### src/rtl/img_downscale_28.sv
// Crops an N_BLK*16 square window out of a camera stream and emits one 16x16 block average per block
// in raster order (28x28 outputs for the default 448x448 crop), with a one-cycle frame-done pulse.
module img_downscale_28 #(
  parameter int X_START = 96,
  parameter int Y_START = 16,
  parameter int N_BLK   = 28
) (
  input  logic        pxlclk,
  input  logic        rst_n,
  input  logic        iFVAL,
  input  logic        iLVAL,
  input  logic        iDVAL,
  input  logic [11:0] iDATA,
  output logic        oFVAL,
  output logic        oDVAL,
  output logic [15:0] oDATA,
  output logic        oFRAME_DONE
);

  localparam int          WIN      = 16 * N_BLK;
  localparam int          BW       = (N_BLK > 1) ? $clog2(N_BLK) : 1;
  localparam logic [11:0] X_LO     = 12'(X_START);
  localparam logic [11:0] X_HI     = 12'(X_START + WIN);
  localparam logic [10:0] Y_LO     = 11'(Y_START);
  localparam logic [10:0] Y_HI     = 11'(Y_START + WIN);
  localparam logic [9:0]  OUT_MAX  = 10'(N_BLK * N_BLK);
  localparam logic [9:0]  OUT_LAST = 10'(N_BLK * N_BLK - 1);

  logic        fval_q, fval_d, lval_q, lval_d;
  logic        known_q, known_d, active_q, active_d;
  logic [11:0] col_q, col_d;
  logic [10:0] line_q, line_d;
  logic [19:0] acc_q [N_BLK];
  logic [19:0] acc_d [N_BLK];
  logic [9:0]  out_cnt_q, out_cnt_d;
  logic        dval_q, dval_d, done_q, done_d;
  logic [11:0] data_q, data_d;

  logic        fval_rise, lval_fall, pix, in_win, take, corner;
  logic [11:0] wx;
  logic [10:0] wy;
  logic [BW-1:0] bx;
  logic [19:0] sum;

  // known_q keeps a frame already running at reset release from looking like a fresh rising edge.
  assign fval_rise = iFVAL & ~fval_q & known_q;
  assign lval_fall = lval_q & ~iLVAL;
  assign pix       = iFVAL & iLVAL & iDVAL;
  assign in_win    = (col_q >= X_LO) && (col_q < X_HI) && (line_q >= Y_LO) && (line_q < Y_HI);
  assign wx        = col_q - X_LO;
  assign wy        = line_q - Y_LO;
  assign bx        = BW'(wx >> 4);
  assign take      = pix & in_win & active_q & (out_cnt_q != OUT_MAX);
  assign corner    = take && ((wx & 12'hF) == 12'hF) && ((wy & 11'hF) == 11'hF);
  assign sum       = acc_q[bx] + {8'b0, iDATA};

  // NOTE: every always_comb output gets a default first, so no path leaves a value held (no latches).
  always_comb begin
    fval_d    = iFVAL;
    lval_d    = iLVAL;
    known_d   = 1'b1;
    active_d  = active_q;
    col_d     = col_q;
    line_d    = line_q;
    acc_d     = acc_q;
    out_cnt_d = out_cnt_q;
    dval_d    = 1'b0;
    done_d    = 1'b0;
    data_d    = data_q;

    if (fval_rise || lval_fall) col_d = '0;
    else if (pix)               col_d = col_q + 12'd1;

    if (fval_rise)                line_d = '0;
    else if (lval_fall && iFVAL)  line_d = line_q + 11'd1;

    // A new frame wipes all partial sums; this wins over any accumulate in the same cycle.
    if (fval_rise) begin
      active_d  = 1'b1;
      out_cnt_d = '0;
      for (int i = 0; i < N_BLK; i++) acc_d[i] = '0;
    end else if (take) begin
      if (corner) begin
        acc_d[bx] = '0;
        dval_d    = 1'b1;
        data_d    = 12'(sum >> 8);
        out_cnt_d = out_cnt_q + 10'd1;
        done_d    = (out_cnt_q == OUT_LAST);
      end else begin
        acc_d[bx] = sum;
      end
    end
  end

  // NOTE: sequential state uses non-blocking assignments only, so every flop samples pre-edge values.
  always_ff @(posedge pxlclk or negedge rst_n) begin
    if (!rst_n) begin
      fval_q    <= 1'b0;
      lval_q    <= 1'b0;
      known_q   <= 1'b0;
      active_q  <= 1'b0;
      col_q     <= '0;
      line_q    <= '0;
      out_cnt_q <= '0;
      dval_q    <= 1'b0;
      done_q    <= 1'b0;
      data_q    <= '0;
      // NOTE: the accumulator array is reset with the rest of the state so an aborted frame leaves no sums behind.
      for (int i = 0; i < N_BLK; i++) acc_q[i] <= '0;
    end else begin
      fval_q    <= fval_d;
      lval_q    <= lval_d;
      known_q   <= known_d;
      active_q  <= active_d;
      col_q     <= col_d;
      line_q    <= line_d;
      out_cnt_q <= out_cnt_d;
      dval_q    <= dval_d;
      done_q    <= done_d;
      data_q    <= data_d;
      acc_q     <= acc_d;
    end
  end

  assign oFVAL       = fval_q;
  assign oDVAL       = dval_q;
  assign oDATA       = {4'b0, data_q};
  assign oFRAME_DONE = done_q;

endmodule

### config.mk
export PLATFORM = ihp-sg13g2
export DESIGN_NAME = img_downscale_28
export DESIGN_NICKNAME = d
export VERILOG_FILES = /design/src/rtl/img_downscale_28.sv
export SDC_FILE = /design/constraint.sdc
export NUM_CORES = 2
export LEC_CHECK = 0
export ABC_CLOCK_PERIOD_IN_PS = 5860
export BUFFER_PORTS_ARGS = -buffer_cell sg13g2_buf_4
export CORE_UTILIZATION = 45
export DETAILED_ROUTE_END_ITERATION = 7
export PLACE_DENSITY_LB_ADDON = 0.1
export SYNTH_ARGS = -nofsm -noshare
export SYNTH_HDL_FRONTEND = slang
export SYNTH_SLANG_ARGS = --single-unit
### constraint.sdc
create_clock -name pxlclk -period 5.86 [get_ports pxlclk]
set_input_delay 0 -clock pxlclk [delete_from_list [all_inputs] [get_ports pxlclk]]
set_output_delay 0 -clock pxlclk [all_outputs]
set_load 0.005 [all_outputs]
==> results.json <==
{
  "status": "finished, violations left",
  "violations": "fanout limit",
  "drive_gt1_share_pct": 4.46,
  "finalSetupViolCount": 0,
  "seq_power_share_pct": 58.8,
  "cp_slowest_cell": "a221oi_1",
  "ctsRootBufferMaster": "buf_16",
  "wl_metal4_mm": 6.14,
  "whs_path_depth": 5,
  "ant_nets": 0,
  "drc_errors": 0,
  "cts.sinks": 611,
  "netlist-cell-type-count": 39,
  "htreeDepth": 4,
  "yosys_warnings": 1,
  "end_kind": "register",
  "power.density_nw_per_um2": 157,
  "die-area_sq_um": 154000,
  "area_delta_synth_final_pct": 7.04,
  "drtIter0Drc": 2030,
  "worst_clock_skew_ns": 0.0119,
  "dr.pass1.iters": 5,
  "switching_share_pct": 15.6,
  "final-max-slew-violation-count": 0,
  "internal_power_uw": 8140,
  "cp_max_fo": 8,
  "grt_pass1_vias": 25700,
  "synth_seq_cells": 611,
  "syn_area_sq_um": 57400,
  "rsz0062_at_grt": "false",
  "wl_per_cell_um": 43.6,
  "max_slew_margin_pct": 59.0,
  "fmax_mhz": 224,
  "viasPerCell": 7.56,
  "ir_drop_mv": 3.12,
  "cts_buffer_depth": 3,
  "metal2Wirelength_mm": 73.0,
  "required_ns": 6.08,
  "ys.flop_type": "dfrbpq_1",
  "synthCells": 3210,
  "grt_max_degree": 17,
  "switchingPower_uw": 1500,
  "n_antenna_cell": 0,
  "pre_cts_ws_ns": 1.46,
  "vias": 25400,
  "cp.arrival_ns": 4.70,
  "min_period_over_period_pct": 76.3,
  "crit_chain": "buf_1 > buf_1 > buf_1 > mux4_1 > inv_1 > o21ai_1 > a221oi_1 > a21oi_2 > o21ai_1 > nand2_1 > a221oi_1 > a21oi_1 > xnor2_1 > buf_1 > buf_1 > a21o_1",
  "insertion_delay_ns": 0.34,
  "cts_buffers": 94,
  "avgSynthCellArea_sq_um": 17.9,
  "wl_mm": 147,
  "die_y_um": 392,
  "fillers": 7157,
  "hp-start": "iDATA[8]",
  "cts_tree": "done",
  "place.gp.congestion": 0.512,
  "hold_violations": 0,
  "tightestPinTransition_ns": 1.03,
  "path_clk_slew_ns": 0.03,
  "drv_fanout": 1,
  "overflow": 0,
  "r2r_slack_ns": 1.39,
  "core_sq_um": 127000,
  "hpwl_mm": 113,
  "startpoint_type": "register",
  "holdPathEnd": "acc_q[209]$_DFFE_PN0P_",
  "grt_usage_pct": 12.3,
  "leakagePower_uw": 4.43,
  "tns_ns": 0,
  "critPathMaxStageDelay_ns": 0.63,
  "metal3_length_mm": 67.6,
  "tap_cells": 0,
  "r2r_start": "col_q[5]$_DFFE_PN0P_",
  "grt_pass1_wl_mm": 213,
  "seq_area_frac_synth_pct": 52.2,
  "crit_type": "reg2reg",
  "row_count": 94,
  "portBuffers": 31,
  "worstRegToRegCells": 16,
  "initial_utilization_pct": 45.3,
  "setup_slack_ns": 1.39,
  "antenna_found_initial": 0,
  "nets": 3380,
  "comb_power_share_pct": 2.6,
  "die_w_um": 392,
  "clkPwrFrac_pct": 38.6,
  "hold_class": "in2reg",
  "ios": 36,
  "period_needed_ns": 4.47,
  "timing.critical_path.mode_cell": "buf_1",
  "reg2reg_to": "acc_q[335]$_DFFE_PN0P_",
  "cap_violations": 0
}
-- layout make-up --
class                           count  area [sq um]  share of cell area [%]
Sequential cell                   611         29900                    48.7
Inverter                           52           283                   0.461
Tie cell                            5          36.3                  0.0591
Multi-Input combinational cell   2160         23300                    37.9
Timing Repair Buffer              439          3450                    5.63
Clock buffer                       98          4450                    7.24
-- repair_timing --
action / in CTS / in global routing
setup buffers: 0 / 0
hold endpoints to repair: 16 / 0
resized for setup: 0 / 0
endpoints found under the setup margin: 0 / 0
hold buffers: 4 / 0
-- kinds of logic (layout without fill, tap and decap cells) --
group                     after synthesis  after routing  synth area share, %
AOI/OAI and AO/OA                     713            713                 12.1
xor gates and xnor gates               56             56                 1.42
buffers and inverters                 437            589                 7.26
DFF                                   611            611                 52.2
muxes                                 153            153                 9.22
other                                   2              5               0.0253
and+or+nand+nor                      1238           1238                 17.8
-- worst max-delay path: cells and delay by family, from the launching register on --
family,cells,cell delay [ns]
buffers and inverters,6,1.46
flip-flops,1,0.27
multiplexers,1,0.32
AND/OR/NAND/NOR,1,0.16
XOR/XNOR,1,0.39
AO/OA/AOI/OAI,7,1.75
-- routing by layer --
layer   GRT usage [%]  share of wire (%)
Metal2           29.2                 50
Metal3           20.2                 46
Metal4          0.355                4.2
Metal5              0              0.023
-- metrics by stage --
| stage | hold slack [ns] | std cells | power, uW | utilization, % | cell area (sq um) |
|---|---|---|---|---|---|
| finish | 0.116 | 3365 | 9650 | 48.5 | 61400 |
| CTS | 0.0605 | 3365 | 9650 | 48.5 | 61400 |
| global placement | 0.104 | 3263 | 5960 | 44.9 | 56900 |
| floorplan | 0.0322 | 3213 | 5830 | - | 57400 |
| detailed placement | 0.103 | 3263 | 5960 | 44.9 | 56900 |
| global route | 0.0745 | 3365 | 9820 | 48.5 | 61400 |
-- sequential cells by signal, indices dropped and copies added (netlist names) --
register	cells
oDVAL	1
lval_q	1
active_q	1
known_q	1
line_q	11
out_cnt_q	10
acc_q	560
oFVAL	1
col_q	12
data_q	12
oFRAME_DONE	1
-- synthesized netlist by cell type, types with 24 or more instances --
library cell | instances | share of area, %
buf_8 | 35 | 1.4
o21ai_1 | 506 | 8.0
buf_4 | 38 | 0.96
buf_2 | 69 | 1.1
nand4_1 | 24 | 0.46
nand2_1 | 696 | 8.8
a22oi_1 | 40 | 0.76
xor2_1 | 27 | 0.68
and2_1 | 81 | 1.3
a221oi_1 | 47 | 1.2
a21o_1 | 35 | 0.77
a21oi_1 | 78 | 1.2
mux2_1 | 27 | 0.85
inv_1 | 52 | 0.49
nor3_1 | 43 | 0.68
mux4_1 | 126 | 8.4
dfrbpq_1 | 611 | 52
xnor2_1 | 29 | 0.73
nor2_1 | 135 | 1.7
nor4_1 | 38 | 0.72
nand3b_1 | 35 | 0.77
nand3_1 | 97 | 1.5
buf_1 | 240 | 3.0
-- placed cells by master, fill, tap and decap left out, drive strengths merged, types with 35 or more instances in the layout --
cell      n
and2     81
nand2   697
a21oi    85
inv      52
nor4     42
mux4    126
dfrbpq  611
o21ai   506
nand3    97
nor2    136
a22oi    40
a221oi   47
nand3b   35
a21o     35
nor3     45
buf     533
-- power groups by stage --
stage	clock [uW]	combinational, uW	sequential, uW
after global routing	3870	276	5670
after floorplan	0	114	5720
after CTS	3720	252	5670
final	3730	254	5670
after global placement	0	247	5720
after detailed placement	0	249	5720
-- how the worst max path moves through the flow --
stage,start,endpoint,depth (start not counted)
floorplan,col_q[5]$_DFFE_PN0P_,acc_q[315]$_DFFE_PN0P_,18
finish,col_q[5]$_DFFE_PN0P_,acc_q[335]$_DFFE_PN0P_,16
detailed placement,col_q[5]$_DFFE_PN0P_,acc_q[475]$_DFFE_PN0P_,16
global route,col_q[5]$_DFFE_PN0P_,acc_q[455]$_DFFE_PN0P_,16
CTS,col_q[5]$_DFFE_PN0P_,acc_q[475]$_DFFE_PN0P_,16
global placement,col_q[5]$_DFFE_PN0P_,acc_q[375]$_DFFE_PN0P_,16
Note: power is estimated with default switching activity, not from simulation.
